<file path="config.mk">
export PLATFORM = asap7
export DESIGN_NAME = map_update_ctrl_flat
export DESIGN_NICKNAME = d
export VERILOG_FILES = /design/src/rtl/map_update_if.sv /design/src/rtl/map_update_ctrl.sv /design/src/flat_wrapper.sv
export SDC_FILE = /design/constraint.sdc
export NUM_CORES = 2
export LEC_CHECK = 0
export ABC_CLOCK_PERIOD_IN_PS = 29870
export BUFFER_PORTS_ARGS = -buffer_cell BUFx4_ASAP7_75t_R
export CAP_MARGIN = 15
export CORE_MARGIN = 1
export CORE_UTILIZATION = 50
export CORNER = WC
export DETAILED_ROUTE_END_ITERATION = 10
export GPL_TIMING_DRIVEN = 0
export PLACE_DENSITY = 0.68
export SETUP_SLACK_MARGIN = 50.0
export SYNTH_ARGS = -nofsm -noshare
export SYNTH_HDL_FRONTEND = slang
export SYNTH_SLANG_ARGS = --single-unit
</file>
<file path="constraint.sdc">
# times in ps, capacitances in fF
create_clock -name clk -period 29870 [get_ports clk]
set_input_delay 1493.5 -clock clk [delete_from_list [all_inputs] [get_ports clk]]
set_output_delay 1493.5 -clock clk [all_outputs]
set_load 5 [all_outputs]
</file>
<file path="src/rtl/map_update_if.sv">
// map_update_if: requester/vsync inputs and ack/status/display-map outputs of map_update_ctrl.
interface map_update_if;
    logic         vsync;
    logic         req_l;
    logic [7:0]   pos_l;
    logic [5:0]   card_l;
    logic         req_r;
    logic [7:0]   pos_r;
    logic [5:0]   card_r;
    logic         clear_req;
    logic         ack_l;
    logic         ack_r;
    logic         err;
    logic         busy;
    logic         dirty;
    logic         commit_pulse;
    logic [863:0] map_disp;
    modport master (
        output vsync, req_l, pos_l, card_l, req_r, pos_r, card_r, clear_req,
        input  ack_l, ack_r, err, busy, dirty, commit_pulse, map_disp
    );
    modport slave (
        input  vsync, req_l, pos_l, card_l, req_r, pos_r, card_r, clear_req,
        output ack_l, ack_r, err, busy, dirty, commit_pulse, map_disp
    );
endinterface

</file>
<file path="src/rtl/map_update_ctrl.sv">
// map_update_ctrl: arbitrates card-map writes into a shadow map, sequences clears,
// and commits shadow to the display map at vertical-blank start.
module map_update_ctrl #(
    parameter logic [5:0] EMPTY_CODE = 6'd63,
    parameter int         NUM_POS    = 144,
    parameter logic [5:0] MAX_CARD   = 6'd53
) (
    input logic       clk,
    input logic       rst,
    map_update_if.slave bus
);
    localparam logic [7:0] LAST_POS = 8'(NUM_POS - 1);

    typedef enum logic {IDLE, CLEAR} state_t;

    state_t     state;
    logic [5:0] shadow [NUM_POS];
    logic [7:0] cnt;
    logic       last_r, vs_s1, vs_s2, vs_q;
    logic       idle, vblank_start, el_l, el_r, gnt_l, gnt_r, bad, wr, commit, clear_done;
    logic [7:0] g_pos;
    logic [5:0] g_card;

    always_comb begin
        idle         = state == IDLE;
        vblank_start = vs_q & ~vs_s2;
        // a side being acked this cycle still holds req, so it must not win again
        el_l         = bus.req_l & ~bus.ack_l;
        el_r         = bus.req_r & ~bus.ack_r;
        gnt_l        = idle & el_l & (~el_r | last_r);
        gnt_r        = idle & el_r & ~gnt_l;
        g_pos        = gnt_l ? bus.pos_l : bus.pos_r;
        g_card       = gnt_l ? bus.card_l : bus.card_r;
        bad          = (g_pos > LAST_POS) | ((g_card > MAX_CARD) & (g_card != EMPTY_CODE));
        wr           = (gnt_l | gnt_r) & ~bad;
        commit       = vblank_start & bus.dirty & idle;
        clear_done   = (state == CLEAR) & (cnt == LAST_POS);
    end

    always_ff @(posedge clk or posedge rst) begin
        if (rst) begin
            for (int i = 0; i < NUM_POS; i++) shadow[i] <= EMPTY_CODE;
            bus.map_disp     <= {NUM_POS{EMPTY_CODE}};
            state            <= IDLE;
            cnt              <= '0;
            last_r           <= 1'b1;
            {vs_q, vs_s2, vs_s1} <= 3'b111;
            bus.ack_l        <= 1'b0;
            bus.ack_r        <= 1'b0;
            bus.err          <= 1'b0;
            bus.busy         <= 1'b0;
            bus.dirty        <= 1'b0;
            bus.commit_pulse <= 1'b0;
        end else begin
            {vs_q, vs_s2, vs_s1} <= {vs_s2, vs_s1, bus.vsync};
            bus.ack_l        <= gnt_l;
            bus.ack_r        <= gnt_r;
            bus.err          <= (gnt_l | gnt_r) & bad;
            bus.commit_pulse <= commit;
            if (gnt_l | gnt_r) last_r <= gnt_r;
            if (wr) shadow[g_pos] <= g_card;
            // nonblocking read of shadow gives the pre-write value on a same-cycle write
            if (commit) for (int i = 0; i < NUM_POS; i++) bus.map_disp[6*i +: 6] <= shadow[i];
            if (wr | clear_done) bus.dirty <= 1'b1;
            else if (commit) bus.dirty <= 1'b0;
            if (state == CLEAR) begin
                shadow[cnt] <= EMPTY_CODE;
                cnt         <= clear_done ? 8'd0 : cnt + 8'd1;
                if (clear_done) begin
                    state    <= IDLE;
                    bus.busy <= 1'b0;
                end
            end else if (bus.clear_req) begin
                state    <= CLEAR;
                bus.busy <= 1'b1;
            end
        end
    end
endmodule
</file>
<file path="src/flat_wrapper.sv">
// flat-port wrapper written by rule: the top's interface ports become plain ports
module map_update_ctrl_flat 
#(
    parameter logic [5:0] EMPTY_CODE = 6'd63,
    parameter int         NUM_POS    = 144,
    parameter logic [5:0] MAX_CARD   = 6'd53
)
  (clk, rst, bus_vsync, bus_req_l, bus_pos_l, bus_card_l, bus_req_r, bus_pos_r, bus_card_r, bus_clear_req, bus_ack_l, bus_ack_r, bus_err, bus_busy, bus_dirty, bus_commit_pulse, bus_map_disp);
  map_update_if bus_i ();
  input logic clk;
  input logic rst;
  input wire logic [$bits(bus_i.vsync)-1:0] bus_vsync;
  input wire logic [$bits(bus_i.req_l)-1:0] bus_req_l;
  input wire logic [$bits(bus_i.pos_l)-1:0] bus_pos_l;
  input wire logic [$bits(bus_i.card_l)-1:0] bus_card_l;
  input wire logic [$bits(bus_i.req_r)-1:0] bus_req_r;
  input wire logic [$bits(bus_i.pos_r)-1:0] bus_pos_r;
  input wire logic [$bits(bus_i.card_r)-1:0] bus_card_r;
  input wire logic [$bits(bus_i.clear_req)-1:0] bus_clear_req;
  output wire logic [$bits(bus_i.ack_l)-1:0] bus_ack_l;
  output wire logic [$bits(bus_i.ack_r)-1:0] bus_ack_r;
  output wire logic [$bits(bus_i.err)-1:0] bus_err;
  output wire logic [$bits(bus_i.busy)-1:0] bus_busy;
  output wire logic [$bits(bus_i.dirty)-1:0] bus_dirty;
  output wire logic [$bits(bus_i.commit_pulse)-1:0] bus_commit_pulse;
  output wire logic [$bits(bus_i.map_disp)-1:0] bus_map_disp;
  assign bus_i.vsync = bus_vsync;
  assign bus_i.req_l = bus_req_l;
  assign bus_i.pos_l = bus_pos_l;
  assign bus_i.card_l = bus_card_l;
  assign bus_i.req_r = bus_req_r;
  assign bus_i.pos_r = bus_pos_r;
  assign bus_i.card_r = bus_card_r;
  assign bus_i.clear_req = bus_clear_req;
  assign bus_ack_l = bus_i.ack_l;
  assign bus_ack_r = bus_i.ack_r;
  assign bus_err = bus_i.err;
  assign bus_busy = bus_i.busy;
  assign bus_dirty = bus_i.dirty;
  assign bus_commit_pulse = bus_i.commit_pulse;
  assign bus_map_disp = bus_i.map_disp;
  map_update_ctrl #(.EMPTY_CODE(EMPTY_CODE), .NUM_POS(NUM_POS), .MAX_CARD(MAX_CARD)) u_core (.clk(clk), .rst(rst), .bus(bus_i));
endmodule
</file>
======== After elaboration in Yosys (flattened, before gate mapping) ========
Cells that the tools add are included.
word-level totals
  memories kept ........................... 0
  flip-flop bits (word level) ............. 1747
  latch bits .............................. 0
  logic and storage cells ................. 217
  input port bits ......................... 34
  memory bits (writable) .................. 0
  output and inout port bits .............. 870
  memory bits (read-only) ................. 0
cells by class
  div/mod/pow operators ................... 0
  equality and inequality tests ........... 3
  $lt $le $gt $ge ......................... 6
  shift operators ......................... 0
  reductions and logical operators ........ 5
  $add $sub $neg .......................... 1
  muxes and demuxes ....................... 18
  bitwise logic cells ..................... 27
  multipliers ............................. 0
operators with widths
  cell                 count
  $mux 864             2
  $bwmux 864           1
  $or 864x864->864     1
  $demux 6 s8          2
  $ge 9x9->1 const B   2
  $lt 9x1->1 const B   2
  $mux 6               3
  $not 8->9            2
  $mux 8               2
  $and 1x1->1          13
  $add 8x1->8 const B  1
  $eq 8x8->1 const B   1
  $gt 8x8->1 const B   1
  $mux 1               8
  $not 1->1            7
  $gt 6x6->1 const B   1
  $ne 6x6->1 const B   1
  $or 1x1->1           4
  $reduce_bool 2->1    2
  $logic_and 1x1->1    2
  $ne 2x2->1 const B   1
  $reduce_and 2->1     1

======== Depth between registers and ports, before layout ========
  depth in word-level cells ............... 15
  mapped depth ............................ 11
  depth with buffers taken out ............ 7

======== Worst setup path after synthesis ========
OpenSTA, ideal clock, no wires.
  kind .................................... input port to flip-flop
  start ................................... input bus_req_r
  end ..................................... register u_core.shadow[42] (netlist bit)
  data required time ...................... 29835.9 ps
  arrival ................................. 1902.0 ps
  path buffers ............................ 3
  slack ................................... 27933.9 ps
  library setup time ...................... 34.1 ps
  cell stages on the path ................. 9
  path through ............................ NAND3x1 > BUFx3 > BUFx4f > AND4x1 > AO21x1 > BUFx2 > AND3x1 > AO21x1 > OA21x2
between the ends
  cells in the longest elaborated chain, start to end .. 14
  elaborated cells between the ends (all ways) .. 27
  classes of those cells .................. order compare: 4; eq/ne: 1; mux: 7; bitwise: 14; reduce/logical: 1
RTL lines
  what                                                                   RTL line               text
  from (decl)                                                            flat_wrapper.sv:16     input wire logic [$bits(bus_i.req_r)-1:0] bus_req_r;
  $and 1x1->1 (*)                                                        map_update_ctrl.sv:29  el_r = bus.req_r & ~bus.ack_r;
  $not 1->1                                                              map_update_ctrl.sv:30  gnt_l = idle & el_l & (~el_r | last_r);
  $or 1x1->1                                                             map_update_ctrl.sv:30
  $and 1x1->1                                                            map_update_ctrl.sv:30
  $mux 8                                                                 map_update_ctrl.sv:32  g_pos = gnt_l ? bus.pos_l : bus.pos_r;
  $not 8->9 (implied by the code)                                        map_update_ctrl.sv:61  if (wr) shadow[g_pos] <= g_card;
  $ge 9x9->1 (implied by the code) / $lt 9x1->1 (equally long branches)  map_update_ctrl.sv:61
  $logic_and 1x1->1 (implied by the code)                                map_update_ctrl.sv:61
  $mux 6 (implied by the code)                                           map_update_ctrl.sv:61
  $demux 6 s8                                                            map_update_ctrl.sv:61
  $bwmux 864                                                             map_update_ctrl.sv:61
  $mux 864 (*)                                                           map_update_ctrl.sv:61
  $or 864x864->864 (no line)                                             --
  $mux 864 (*)                                                           map_update_ctrl.sv:66  if (state == CLEAR) begin
  to (signal, indexed assignment)                                        map_update_ctrl.sv:61
  to (decl)                                                              map_update_ctrl.sv:17  logic [5:0] shadow [NUM_POS];
Every way passes the cells marked *; elsewhere a longest branch is shown, timed or not.
A chain may end at the register's enable or synchronous reset.

======== Final worst setup path ========
  start ................................... input bus_req_l
  end ..................................... register u_core.shadow[164] (netlist bit)
between the ends
  cells in the longest elaborated chain, start to end .. 13
  elaborated cells between the ends (all ways) .. 25
  classes of those cells .................. order compare: 4; eq/ne: 1; mux: 7; bitwise: 12; reduce/logical: 1
RTL lines
  what                                                                   RTL line               text
  from (decl)                                                            flat_wrapper.sv:13     input wire logic [$bits(bus_i.req_l)-1:0] bus_req_l;
  $and 1x1->1 (*)                                                        map_update_ctrl.sv:28  el_l = bus.req_l & ~bus.ack_l;
  $and 1x1->1 (*) (2 in a row)                                           map_update_ctrl.sv:30
  $mux 8                                                                 map_update_ctrl.sv:32
  $not 8->9 (implied by the code)                                        map_update_ctrl.sv:61
  $ge 9x9->1 (implied by the code) / $lt 9x1->1 (equally long branches)  map_update_ctrl.sv:61
  $logic_and 1x1->1 (implied by the code)                                map_update_ctrl.sv:61
  $mux 6 (implied by the code)                                           map_update_ctrl.sv:61
  $demux 6 s8                                                            map_update_ctrl.sv:61
  $bwmux 864                                                             map_update_ctrl.sv:61
  $mux 864 (*)                                                           map_update_ctrl.sv:61
  $or 864x864->864 (no line)                                             --
  $mux 864 (*)                                                           map_update_ctrl.sv:66
Marked as above.

==> flow_summary.json <==
{
  "cts_tree": "done",
  "crit_fanout": 10,
  "hold_viol_final": 0,
  "grt_pass1_wl_microns": 56400,
  "critPathLaunchType": "input pin",
  "yosysWarnings": 1,
  "cp_slowest_stage_delay_ps": 139,
  "ys_seq_elements": 1747,
  "cap_violations": 0,
  "layout_common_cells": "DFFASRHQNx1, TIEHIx1, NAND2x1, OA21x2, INVx1",
  "largest_registers": "u_core.bus.map_disp (864), u_core.shadow (864), u_core.cnt (8)",
  "slew_violations": 0,
  "synth_comb_area_leader": "simple AND/OR/NAND/NOR gates",
  "fp.coreArea_sq_um": 2470,
  "path_cells": "BUFx4, AND3x4, NAND2x2, INVx3, AOI21x1, OR4x1, BUFx3, BUFx2, BUFx2, AO21x1, OA21x2",
  "cp-end-kind": "register",
  "cts_buffers": 99,
  "tightestPinTransition_ps": 308,
  "wl_per_cell_microns": 3.49,
  "num_vias": 96670,
  "synthXorXnorAreaFrac_pct": 0.0517,
  "wl_m3_microns": 19100,
  "worstPathRequired_ps": 29979,
  "leakage_nw": 18400,
  "drt-initial-drc-count": 2640,
  "syn_area_sq_um": 1240,
  "fin_skew_ps": 19.3,
  "drive_gt1_share_pct": 29.6,
  "num_io_pins": 904,
  "routed_wl_microns": 41100,
  "intPower_w": 0.0000860,
  "dieWidth_microns": 51.8,
  "postCtsSetupBuffers": 0,
  "initial_core_util_pct": 50.2,
  "synth-compound-area-share_pct": 18.9,
  "fp.dieArea_sq_um": 2690,
  "cts_resized": 0,
  "area_growth_syn_to_layout_pct": 21.2,
  "synth_top_area_share_pct": 53.3,
  "switchingPower_w": 0.0000385,
  "hold_depth": 1,
  "grt_usage_pct": 17.8,
  "worstSkewPairLatency_ps": 152,
  "clk_pin_slew_ps": 24,
  "io_buffers": 901,
  "period_minus_slack_ps": 2084,
  "yosysUniqueCellTypes": 38,
  "combinationalPowerShare_pct": 26.8,
  "hold_path.class": "register to register",
  "rsz0062_at_grt": "no",
  "fillers": 12968,
  "synth-adder-area-share_pct": 0,
  "ctsRootBufferMaster": "BUFx16f",
  "die_h_microns": 51.8,
  "hpwl_microns": 31400,
  "timing.fmax_mhz": 480,
  "slowest_stage": "AOI21x1",
  "synth-simple-area-share_pct": 20.0,
  "cts.sinks": 1747,
  "path_class": "input pin to register",
  "relSlewSlack_pct": 3.86,
  "powerDensity_nw_per_um2": 95.0,
  "grt_overflow": 0,
  "clk_path_buf_depth": 3,
  "route.detailed.drc": 0,
  "syn_inst": 8382,
  "drt-m2-wl_microns": 13000,
  "final_nets": 11257,
  "drt.antenna.violating_nets": 0,
  "drtPass1Iterations": 5,
  "wl_m4_microns": 7120,
  "whs_ps": 68.2,
  "run_status": "finished, final reports clean",
  "synth_area_leaders": "DFFASRHQNx1, NAND2x1, OA21x2",
  "switching_share_pct": 26.9,
  "ir_worst_vdd_uv": 64.1,
  "place_congestion": 0.636,
  "htree_levels": 3,
  "hold_buffers": 0,
  "synth.largest_area_cell": "DFFASRHQNx1",
  "yosysSeqAreaShare_pct": 53.3,
  "antenna_cells": 0,
  "fin_crit_sh_pct": 6.98,
  "syn_avg_cell_area_sq_um": 0.148,
  "grt_pass1_vias": 81408,
  "pwr-share-clk_pct": 35.9,
  "p_seq_share_pct": 37.3,
  "arrival_ps": 2193,
  "worstRegToRegCells": 10,
  "grt_max_degree": 31,
  "fin_setup_tns_ps": 0,
  "setup_viol": 0,
  "row_count": 184,
  "crit_top_cell": "BUFx2",
  "vias_per_cell": 8.22
}
worst max-delay path, delay by kind of cell:
kind	cells	cell delay (ps)
buf+inv	5	311
compound gates	3	210
simple gates	3	154
per-layer routing:
layer	part of all wire [%]	global-route usage [%]	vias up
M7	0.049	0.0782	-
M2	32	41.2	54764
M6	0.085	0	4
M1	-	-	31335
M5	4.5	4.73	43
M4	17	8.12	1163
M3	46	34.2	9361
cells by family (layout without fill, tap and decap cells):
group,after synthesis,count (layout)
xor gates and xnor gates,4,4
DFF,1747,1747
AOI/OAI and AO/OA,2253,2253
buffers and inverters,1671,2848
and+or+nand+nor,2706,2706
other,1,1747
worst paths after layout:
check | end | slack, ps | from
hold / removal | u_core.vs_q$_DFF_PP1_ | 68 | u_core.vs_s2$_DFF_PP1_
setup / recovery | u_core.shadow[164]$_DFF_PP1_ | 27787 | bus_req_l
max in group asynchronous | u_core.bus.map_disp[833]$_DFFE_PP1P_ | 27851 | rst
hold reg to reg | u_core.vs_q$_DFF_PP1_ | 68 | u_core.vs_s2$_DFF_PP1_
setup reg to reg | u_core.shadow[42]$_DFF_PP1_ | 29020 | u_core.state$_DFF_PP0_
min in group asynchronous | u_core.bus.map_disp[518]$_DFFE_PP1P_ | 1401 | rst
power groups by stage:
stage                      clock, W  sequential, W  combinational (W)
final                     0.0000513      0.0000532          0.0000384
after detailed placement          0      0.0000540          0.0000379
after global routing      0.0000529      0.0000534          0.0000392
after global placement            0      0.0000587          0.0000362
after CTS                 0.0000512      0.0000532          0.0000380
after floorplan                   0      0.0000570          0.0000266
stage by stage:
stage / power, W / utilization [%] / setup slack [ps] / instances / cell area [sq um]
6_report: 0.000143 / 60.8 / 27787 / 11766 / 1500
5_1_grt: 0.000145 / 60.8 / 27804 / 11766 / 1500
4_1_cts: 0.000142 / 60.8 / 27825 / 11766 / 1500
3_5_place_dp: 0.0000919 / 58.6 / 27667 / 11583 / 1450
3_3_place_gp: 0.0000948 / 57.5 / 9473 / 11490 / 1420
2_1_floorplan: 0.0000835 / - / 13036 / 10128 / 1320
cells in the mapped netlist, drive strengths merged:
master and n:
XNOR2 3, NOR2 51, AO22 9, BUF 652, XOR2 1, OAI22 1, OAI21 330, DFFASRHQN 1747
AOI22 7, OR5 104, TIEHI 1, OR2 41, AND5 6, OR3 244, NAND3 2, NAND2 1262
AND3 272, OA22 2, INV 1019, OR4 110, NOR3 1, AO21 496, OA211 8, AND2 369
AND4 244, AO221 1, AO211 7, AOI21 363, OA21 1029
cell type report:
class                   instances  area [sq um]  area share [%]
plain buffers                 652          50.8            3.38
clock buffers                 148          50.6            3.36
clock inverters                35          4.69           0.312
inverters                    1019          44.6            2.97
multi-input cells            4963           484            32.2
flip-flops and latches       1747           662            44.0
well taps                     461          13.4           0.894
tie cells                    1747          76.4            5.08
repair buffers                994           117            7.81
No activity file was read; power rests on OpenSTA's default activity.
